**src/rtl/color_bbox_tracker.sv**
```systemverilog
// color_bbox_tracker
//   Accumulates a bounding box and pixel count for blue and green pixels
//   during each frame's active region. On each falling edge of vsync, it
//   latches the boxes and centres for reporting, then clears the
//   accumulators for the next frame.
//
// Ports
//   clk, reset        : pixel clock, asynchronous active-high reset
//   hcount, vcount    : current pixel column (11 bits) / row (10 bits)
//   blank             : high outside the active region (pixels ignored)
//   vsync             : active-low vertical sync
//   is_blue, is_green : per-pixel colour-detect flags
//   <c>_xmin/xmax/ymin/ymax, <c>_cx/cy, <c>_valid : latched results per colour
//   frame_done        : one-cycle pulse when new results are latched
module color_bbox_tracker #(
    parameter int MIN_PIXELS = 64,
    parameter int CNT_W      = 20
) (
    input  logic        clk,
    input  logic        reset,
    input  logic [10:0] hcount,
    input  logic [9:0]  vcount,
    input  logic        blank,
    input  logic        vsync,
    input  logic        is_blue,
    input  logic        is_green,
    output logic [10:0] blue_xmin,
    output logic [10:0] blue_xmax,
    output logic [9:0]  blue_ymin,
    output logic [9:0]  blue_ymax,
    output logic [10:0] green_xmin,
    output logic [10:0] green_xmax,
    output logic [9:0]  green_ymin,
    output logic [9:0]  green_ymax,
    output logic [10:0] blue_cx,
    output logic [9:0]  blue_cy,
    output logic [10:0] green_cx,
    output logic [9:0]  green_cy,
    output logic        blue_valid,
    output logic        green_valid,
    output logic        frame_done
);

    typedef enum logic {ACCUM, LATCH} state_t;

    localparam logic [CNT_W-1:0] CNT_MAX = '1;
    localparam logic [CNT_W-1:0] MIN_CNT = CNT_W'(MIN_PIXELS);

    // Index 0 = blue, 1 = green.
    logic [10:0]      xmin_acc [2];
    logic [10:0]      xmax_acc [2];
    logic [9:0]       ymin_acc [2];
    logic [9:0]       ymax_acc [2];
    logic [CNT_W-1:0] cnt_acc  [2];

    logic [10:0] xmin_q [2];
    logic [10:0] xmax_q [2];
    logic [9:0]  ymin_q [2];
    logic [9:0]  ymax_q [2];
    logic [10:0] cx_q   [2];
    logic [9:0]  cy_q   [2];
    logic [1:0]  valid_q;

    state_t state;
    logic   vsync_d;
    logic   eof;
    logic   take;
    logic [1:0] hit;

    assign eof  = vsync_d & ~vsync;
    assign take = (state == ACCUM) && eof;
    assign hit  = {is_green, is_blue} & {2{~blank}};

    // Midpoints use one extra bit so the sum of two maxima cannot overflow.
    function automatic logic [10:0] mid11(input logic [10:0] a, input logic [10:0] b);
        logic [11:0] s;
        s = {1'b0, a} + {1'b0, b};
        return s[11:1];
    endfunction

    function automatic logic [9:0] mid10(input logic [9:0] a, input logic [9:0] b);
        logic [10:0] s;
        s = {1'b0, a} + {1'b0, b};
        return s[10:1];
    endfunction

    always_ff @(posedge clk or posedge reset) begin
        if (reset) begin
            state      <= ACCUM;
            vsync_d    <= 1'b1;
            frame_done <= 1'b0;
            valid_q    <= '0;
            for (int i = 0; i < 2; i++) begin
                xmin_acc[i] <= 11'd2047;
                xmax_acc[i] <= '0;
                ymin_acc[i] <= 10'd1023;
                ymax_acc[i] <= '0;
                cnt_acc[i]  <= '0;
                xmin_q[i]   <= '0;
                xmax_q[i]   <= '0;
                ymin_q[i]   <= '0;
                ymax_q[i]   <= '0;
                cx_q[i]     <= '0;
                cy_q[i]     <= '0;
            end
        end else begin
            vsync_d <= vsync;

            case (state)
                ACCUM: begin
                    if (eof) begin
                        state      <= LATCH;
                        frame_done <= 1'b1;
                    end
                end
                LATCH: begin
                    state      <= ACCUM;
                    frame_done <= 1'b0;
                end
                default: begin
                    state      <= ACCUM;
                    frame_done <= 1'b0;
                end
            endcase

            for (int i = 0; i < 2; i++) begin
                if (take) begin
                    // Clear takes priority: a pixel on the end-of-frame cycle is dropped.
                    if (cnt_acc[i] >= MIN_CNT) begin
                        valid_q[i] <= 1'b1;
                        xmin_q[i]  <= xmin_acc[i];
                        xmax_q[i]  <= xmax_acc[i];
                        ymin_q[i]  <= ymin_acc[i];
                        ymax_q[i]  <= ymax_acc[i];
                        cx_q[i]    <= mid11(xmin_acc[i], xmax_acc[i]);
                        cy_q[i]    <= mid10(ymin_acc[i], ymax_acc[i]);
                    end else begin
                        valid_q[i] <= 1'b0;
                        xmin_q[i]  <= '0;
                        xmax_q[i]  <= '0;
                        ymin_q[i]  <= '0;
                        ymax_q[i]  <= '0;
                        cx_q[i]    <= '0;
                        cy_q[i]    <= '0;
                    end
                    xmin_acc[i] <= 11'd2047;
                    xmax_acc[i] <= '0;
                    ymin_acc[i] <= 10'd1023;
                    ymax_acc[i] <= '0;
                    cnt_acc[i]  <= '0;
                end else if (hit[i]) begin
                    if (hcount < xmin_acc[i]) xmin_acc[i] <= hcount;
                    if (hcount > xmax_acc[i]) xmax_acc[i] <= hcount;
                    if (vcount < ymin_acc[i]) ymin_acc[i] <= vcount;
                    if (vcount > ymax_acc[i]) ymax_acc[i] <= vcount;
                    if (cnt_acc[i] != CNT_MAX) cnt_acc[i] <= cnt_acc[i] + 1'b1;
                end
            end
        end
    end

    assign blue_xmin   = xmin_q[0];
    assign blue_xmax   = xmax_q[0];
    assign blue_ymin   = ymin_q[0];
    assign blue_ymax   = ymax_q[0];
    assign blue_cx     = cx_q[0];
    assign blue_cy     = cy_q[0];
    assign blue_valid  = valid_q[0];
    assign green_xmin  = xmin_q[1];
    assign green_xmax  = xmax_q[1];
    assign green_ymin  = ymin_q[1];
    assign green_ymax  = ymax_q[1];
    assign green_cx    = cx_q[1];
    assign green_cy    = cy_q[1];
    assign green_valid = valid_q[1];

endmodule

```
**config.mk**
```make
export PLATFORM = asap7
export DESIGN_NAME = color_bbox_tracker
export DESIGN_NICKNAME = d
export VERILOG_FILES = /design/src/rtl/color_bbox_tracker.sv
export SDC_FILE = /design/constraint.sdc
export NUM_CORES = 1
export LEC_CHECK = 0
export BUFFER_PORTS_ARGS = -buffer_cell BUFx3_ASAP7_75t_R
export CORE_MARGIN = 1.2
export CORE_UTILIZATION = 52
export CORNER = BC
export CTS_CLUSTER_SIZE = 25
export DETAILED_ROUTE_END_ITERATION = 10
export GPL_ROUTABILITY_DRIVEN = 0
export HOLD_SLACK_MARGIN = 8.0
export PLACE_DENSITY = 0.73
export SETUP_SLACK_MARGIN = 20.0
export SLEW_MARGIN = 20
export SYNTH_ARGS = -nofsm -noshare
export SYNTH_HDL_FRONTEND = slang
export SYNTH_SLANG_ARGS = --single-unit
```
**constraint.sdc**
```tcl
# times in ps, capacitances in fF
create_clock -name clk -period 1260 [get_ports clk]
set_clock_uncertainty 15 [all_clocks]
set_input_delay 378 -clock clk [delete_from_list [all_inputs] [get_ports clk]]
set_output_delay 378 -clock clk [all_outputs]
set_load 1 [all_outputs]
```
==> metrics.txt, run 1 <==
vias in the first global route=14200; final instance area=~260 um2; Clock power frac=23.8%; core area=roughly 440 um2; Die Ht=23.5 um; DR iter-0 viols=between 300 and 400; HP Class=register to register; gr usage total=between 10% and 20%; LEAKAGE=around 130 nW; final setup violating endpoints=0; syn avg cell area=roughly 0.15 um2; CP Class=input port to register; status=finished, final reports clean; WP depth=6; slowest CP cell=INVx3; Setup TNS=0 ps; internal power=~0.75 mW; CP top delay family=buffers and inverters; WL final=around 4.8 mm; I/O pin total=roughly 160; CP Data Required Time=1315 ps; TritonCTS clock tree=done; DRC Markers=0; CP Capture Type=register; largest net degree at the start of global routing=93; clock tree buffer depth=3; Compound-Gate Fraction of Synth Area=roughly a quarter; Register-to-Register Path Depth=5; worst path cell trace=BUFx3 > OR3x2 > INVx3 > BUFx3 > OAI22x1 > OR3x1; CTS Buf Count=30; Ant. Diodes=0; Cell Rows=77; dpl cell area=approximately 250 um2; Power Density=4480 mW/mm2; total of warnings raised by yosys=1; CP dominant cell by count=BUFx3; crit-path max FO=76; hold_buf cts=0; CTS Root Cell=BUFx4; number of max-cap violations=0; worst path buffer plus inverter count=3; most instantiated library cell after synthesis=DFFASRHQNx1; Resized Gates After CTS=0; xor/xnor share of the synthesized area=7.66%; FMAX=approximately 1400 MHz; first-pass GRT wire length=~7.6 mm; prevailing post-synth register cell=DFFASRHQNx1; Routed Antenna Nets=0; worst hold stages=1; sequential share of power=between 30 and 40%; Overflow after GRT=0; Comb power frac=just over 40%; register bit total from synthesis=~260; part of the cycle the worst path needs=roughly 55%; area leader, netlist=DFFASRHQNx1; Post-CTS Setup Repair Bufs=0; sequential cell area fraction in the yosys report=41.6%; Switching Fraction=a little over a third; post-synthesis simple-gate area fraction=13.4%; largest cells by area after synthesis=DFFASRHQNx1 42%, OAI22x1 4.7%, BUFx2 4.4%; DPL Wire Length=3.44 mm; Final #Nets=about 1900; Skew-Pair Late Insertion Delay=between 70 and 80 ps; Rel. slew slack=a little under a fifth; asr flop ratio synth=100%; Initial Utilization=roughly 53%; WP data arrival=roughly 750 ps; H-tree Lvls=1; drt first pass iters=4; area of the mapped netlist=around 230 um2; CP max stage delay=112 ps; Hold Vio Cnt, Final=0; most frequent cells after synthesis=255 x DFFASRHQNx1, 204 x INVx1, 139 x BUFx2, 85 x AND2x2, 75 x OAI22x1; minimum clock period=693 ps; largest family of logic cells by synthesized area=compound AO/OA/AOI/OAI gates; share of cells above drive strength 1=about a third; Synth Instances=about 1600; fin. max-slew vios=0; sw power=approximately 0.41 mW; Clock Sinks=255; post-DR wirelength/cell=between 2 and 2.5 um; VDD IR max=around 1.3 mV; vias=~16000; startpoint types=input port; share of the synthesized area in the top cell type=41.6%; adder-cell share of the synthesized area=about 2.7%; RSZ-0062 raised after global routing=false; number of port buffers=about 160; Worst-path clk slew=13 ps; worst slew pin tran=between 200 and 300 ps; Synth-to-Final Area Change=11.8%; die area=~550 um2; Die X=between 20 and 25 um; Yosys cell types=49; Vias/cell=between 7 and 8
==> kinds of logic (layout without fill, tap and decap cells) <==
group           after synthesis  count (layout)
buf+inv                     352             417
flops                       255             255
fa+ha+maj                    45              45
other cells                   1             255
compound gates              455             455
xor+xnor                    111             111
simple gates                333             333
==> final timing paths <==
| kind | from | endpoint | slack [ps] |
|---|---|---|---|
| max in group asynchronous | reset | xmin_acc[2] | 756 |
| max reg2reg | state | green_ymin[5] | 820 |
| min in group asynchronous | reset | blue_ymin[1] | 298 |
| max | vsync | green_cx[9] | 567 |
| min | blue_xmin[1] | blue_xmin[1] | 24 |
| min reg2reg | blue_xmin[1] | blue_xmin[1] | 24 |
==> power groups by stage <==
stage	clock network (mW)	registers, mW	logic, mW
after CTS	0.281	0.402	0.484
final	0.278	0.404	0.484
after global placement	0	0.407	0.478
after detailed placement	0	0.407	0.482
after floorplan	0	0.349	0.468
after global routing	0.291	0.408	0.506
==> sequential cells by signal, summed over array words and instances (netlist names), 20 cells and up <==
name,cells
xmax_acc,22
ymin_acc,20
xmin_acc,22
cnt_acc,40
ymax_acc,20
==> cell type report <==
class | instances | area [um2]
Timing Repair Buffer | 162 | 14.8
Inverter | 204 | 8.98
Sequential cell | 255 | 96.7
Tie cell | 255 | 11.2
Multi-Input combinational cell | 944 | 116
Fill cell | 2342 | 178
Clock buffer | 50 | 8.27
Clock inverter | 1 | 0.0729
Tap cell | 154 | 4.49
==> placed cells by master, fill, tap and decap left out, drive strengths merged, types with 21 or more instances in the layout <==
cell type / netlist / routed
DFFASRHQN: 255 / 255
TIEHI: 1 / 255
BUF: 148 / 212
INV: 204 / 205
AND2: 86 / 86
OAI22: 75 / 75
AO21: 67 / 67
AO22: 66 / 66
XNOR2: 56 / 56
XOR2: 55 / 55
NOR2: 52 / 52
OR3: 45 / 45
MAJ: 41 / 41
OA21: 38 / 38
AOI22: 36 / 36
AOI21: 35 / 35
OR2: 34 / 34
NAND2: 30 / 30
OR4: 27 / 27
OA211: 24 / 24
AOI221: 21 / 21
==> metrics by stage <==
step	std cells	setup WS, ps	power [mW]	hold WS [ps]	util [%]
final	2025	567	1.17	24.1	59.4
after global routing	2025	554	1.20	24.9	59.4
after CTS	2023	570	1.17	24.3	59.2
after detailed placement	1972	490	0.888	23.5	57.3
after global placement	1972	494	0.885	23.8	57.3
after floorplan	1806	160	0.817	21.9	-
==> worst reg2reg max path, delay by kind of cell (launching register included) <==
kind                   cells  stage delay, ps
flip-flops                 1              51
buffers and inverters      3             233
AO/OA/AOI/OAI              1              48
AND/OR/NAND/NOR            1              80
==> per-layer routing <==
layer / wire length (um) / track usage (%) / up-vias
M1: - / - / 5731
M2: 1940 / 26.5 / 9020
M3: 2210 / 18.9 / 1000
M4: 552 / 2.66 / 123
M5: 143 / 2.20 / 0
M6: 0 / 0 / 0
M7: 0 / 0 / -
(Power assumes the default switching activity.)
==> run 2: changes to the inputs <==
--- a/config.mk
+++ b/config.mk
@@ -5,6 +5,7 @@
 export SDC_FILE = /design/constraint.sdc
 export NUM_CORES = 1
 export LEC_CHECK = 0
+export ABC_AREA = 1
 export BUFFER_PORTS_ARGS = -buffer_cell BUFx3_ASAP7_75t_R
 export CORE_MARGIN = 1.2
 export CORE_UTILIZATION = 52
@@ -13,7 +14,7 @@
 export DETAILED_ROUTE_END_ITERATION = 10
 export GPL_ROUTABILITY_DRIVEN = 0
 export HOLD_SLACK_MARGIN = 8.0
-export PLACE_DENSITY = 0.73
+export PLACE_DENSITY = 0.75
 export SETUP_SLACK_MARGIN = 20.0
 export SLEW_MARGIN = 20
 export SYNTH_ARGS = -nofsm -noshare
==> constraint.sdc (replaced) <==
# times in ps, capacitances in fF
create_clock -name clk -period 590 [get_ports clk]
set_clock_uncertainty 15 [all_clocks]
set_input_delay 177 -clock clk [delete_from_list [all_inputs] [get_ports clk]]
set_output_delay 177 -clock clk [all_outputs]
set_load 1 [all_outputs]
==> metrics.txt, run 2 <==
share of cells above drive strength 1=19.5%; most instantiated library cell after synthesis=INVx1; end point of the critical path=blue_cy[4]; share of the synthesized area in the top cell type=between 30 and 40%; slowest CP cell=INVx1; worst slew pin tran=161 ps; Skew-Pair Late Insertion Delay=67 ps; Cell Rows=~80; CP max stage delay=between 90 and 100 ps; Final Worst Setup Slack=around 160 ps; fin. max-slew vios=0; largest family of logic cells by synthesized area=simple AND/OR/NAND/NOR gates; CTS Buf Count=16; Setup TNS=0 ps; worst r2r dst=blue_cy[4]; H-tree Lvls=1; total of warnings raised by yosys=1; largest net degree at the start of global routing=77; most frequent cells after synthesis=337 x INVx1, 255 x DFFASRHQNx1, 241 x NAND2x1, 174 x OAI21x1, 167 x NOR2x1; Rel. slew slack=49.8%; Clock power frac=17.3%; utilization after layout=approximately three fifths; internal power=~1.8 mW; number of port buffers=roughly 160; sequential share of power=about a third; DR iter-0 viols=around 340; commonest non-fill, non-tap cells in the layout=335 x INVx1, 255 x DFFASRHQNx1, 255 x TIEHIx1; drt first pass iters=6; Hold Vio Cnt, Final=0; CTS Root Cell=BUFx8; Synth-to-Final Area Change=10.9%; Resized Gates After CTS=0; pre-CTS setup slack=between 100 and 150 ps; placed cell count=approximately 2400; Ant. Diodes=0; die area=a little over 600 um2; LEAKAGE=around 140 nW; Register-to-Register Path Depth=6; DPL Wire Length=4.14 mm; crit-path max FO=49; dpl cell area=~280 um2; gr usage total=between 10% and 20%; Overflow after GRT=0; Die X=~25 um; final setup violating endpoints=0; Comb power frac=between 40% and 50%; final total power=around 3 mW; sw power=between 1 and 1.5 mW; worst path cell trace=BUFx3 > NOR3x2 > OA21x2 > INVx1 > AO21x1 > OAI22x1; I/O pin total=about 160; worst path buffer plus inverter count=2; post-synthesis simple-gate area fraction=between 20% and 30%; register bit total from synthesis=approximately 260; CP Class=input port to register; Worst-path clk slew=~11 ps; status=finished, final reports clean; final instance area=approximately 280 um2; RSZ-0062 raised after global routing=false; Power Density=between 10000 and 15000 mW/mm2; WP data arrival=around 460 ps; Synth Instances=approximately 1900; hold_buf cts=0; CP Capture Type=register; DRC Markers=0; Final #Nets=~2200; asr flop ratio synth=100%; Vias/cell=just over 7; worst hold slack=24.9 ps; startpoint types=input port; syn avg cell area=~0.14 um2; Largest register FFs=40; Die Ht=around 25 um; adder-cell share of the synthesized area=1.44%; fill cell count=approximately 2500; FMAX=between 2000 and 2500 MHz; CP Data Required Time=about 620 ps; Routed Antenna Nets=0; flop-to-flop setup slack=between 200 and 250 ps; origin of the critical flop-to-flop path=state; Compound-Gate Fraction of Synth Area=between 20% and 30%; fin cells=roughly 2400; vias in the first global route=15400; Largest Register=cnt_acc; xor/xnor share of the synthesized area=7.13%; biggest regs=cnt_acc x40, xmax_acc x22, xmin_acc x22; Yosys cell types=40; prevailing post-synth register cell=DFFASRHQNx1; Switching Fraction=between 40 and 50%; largest cells by area after synthesis=DFFASRHQNx1 38%, NAND2x1 8.2%, OAI21x1 7.9%; first-pass GRT wire length=between 8 and 9 mm; Worst setup startpoint=vsync; TritonCTS clock tree=done; core area=around 480 um2; minimum clock period=~430 ps; WL final=5.29 mm; WP depth=6; VDD IR max=approximately 3.6 mV; vias=17100; clock tree buffer depth=3; number of max-cap violations=0; post-DR wirelength/cell=approximately 2.2 um; Initial Utilization=a little over half; area of the mapped netlist=256 um2; HP Class=register to register; CP top delay family=compound AO/OA/AOI/OAI gates; sequential cell area fraction in the yosys report=between 30% and 40%; area leader, netlist=DFFASRHQNx1; part of the cycle the worst path needs=73.1%; Post-CTS Setup Repair Bufs=0; Clock Sinks=roughly 260; most common cell after layout, fill and taps aside=INVx1
-- run 2: changes by cell type in the layout (fill, tap and decap cells not counted), sizes merged, moves of 32 or more --
cell   before  now
NAND2      30  255
AO21       67   35
NOR2       52  172
NAND3       2   82
INV       205  348
OAI21      14  174
AOI21      35   90
AND2       86   45
OAI22      75   24
OR3        45    0
-- run 2: power by group through the flow --
stage | Combinational (mW) | Clock (mW) | Sequential (mW)
4_1_cts | 1.48 | 0.517 | 0.982
6_report | 1.47 | 0.514 | 0.983
2_1_floorplan | 1.23 | 0 | 0.947
3_5_place_dp | 1.48 | 0 | 0.995
3_3_place_gp | 1.46 | 0 | 0.991
5_1_grt | 1.55 | 0.535 | 0.994
-- run 2: how the worst min path moves through the flow --
stage	start	end	slack, ps	cells after the start
final	blue_ymax[8]	blue_ymax[8]	25	1
after global routing	blue_ymax[2]	blue_ymax[2]	26	1
after CTS	blue_ymax[8]	blue_ymax[8]	25	1
after detailed placement	blue_ymax[8]	blue_ymax[8]	25	1
after global placement	blue_cy[6]	blue_cy[6]	24	1
after floorplan	blue_cy[6]	blue_cy[6]	23	1
-- run 2: layout make-up --
| cell class | instances | area (um2) | area share [%] |
|---|---|---|---|
| flip-flops and latches | 255 | 96.7 | 34.0 |
| clock inverters | 4 | 0.569 | 0.200 |
| inverters | 345 | 15.3 | 5.39 |
| clock buffers | 22 | 5.79 | 2.03 |
| well taps | 162 | 4.72 | 1.66 |
| repair buffers | 168 | 15.0 | 5.28 |
| multi-input cells | 1175 | 135 | 47.5 |
| tie cells | 255 | 11.2 | 3.92 |
-- run 2: logic make-up after synthesis --
logic type / Yosys count
simple gates: 596
buf+inv: 450
compound gates: 439
flops: 255
xor+xnor: 114
fa+ha+maj: 26
other cells: 1
-- run 2: worst register-to-register path: cells and delay by family, from the launching register on --
kind / cells / stage delay (ps)
buffers and inverters: 2 / 122
AOI/OAI and AO/OA: 3 / 121
DFF: 1 / 44
and+or+nand+nor: 1 / 46
-- run 2: per-layer routing --
metal | vias to the layer above | track usage (%) | share of wire, % | routed length (um)
M7 | - | 0 | 0 | 0
M6 | 0 | 0 | 0.019 | 1
M5 | 2 | 1.59 | 2.3 | 124
M4 | 115 | 2.42 | 10 | 553
M3 | 995 | 20.2 | 48 | 2520
M2 | 9697 | 26.8 | 39 | 2090
M1 | 6323 | - | - | -
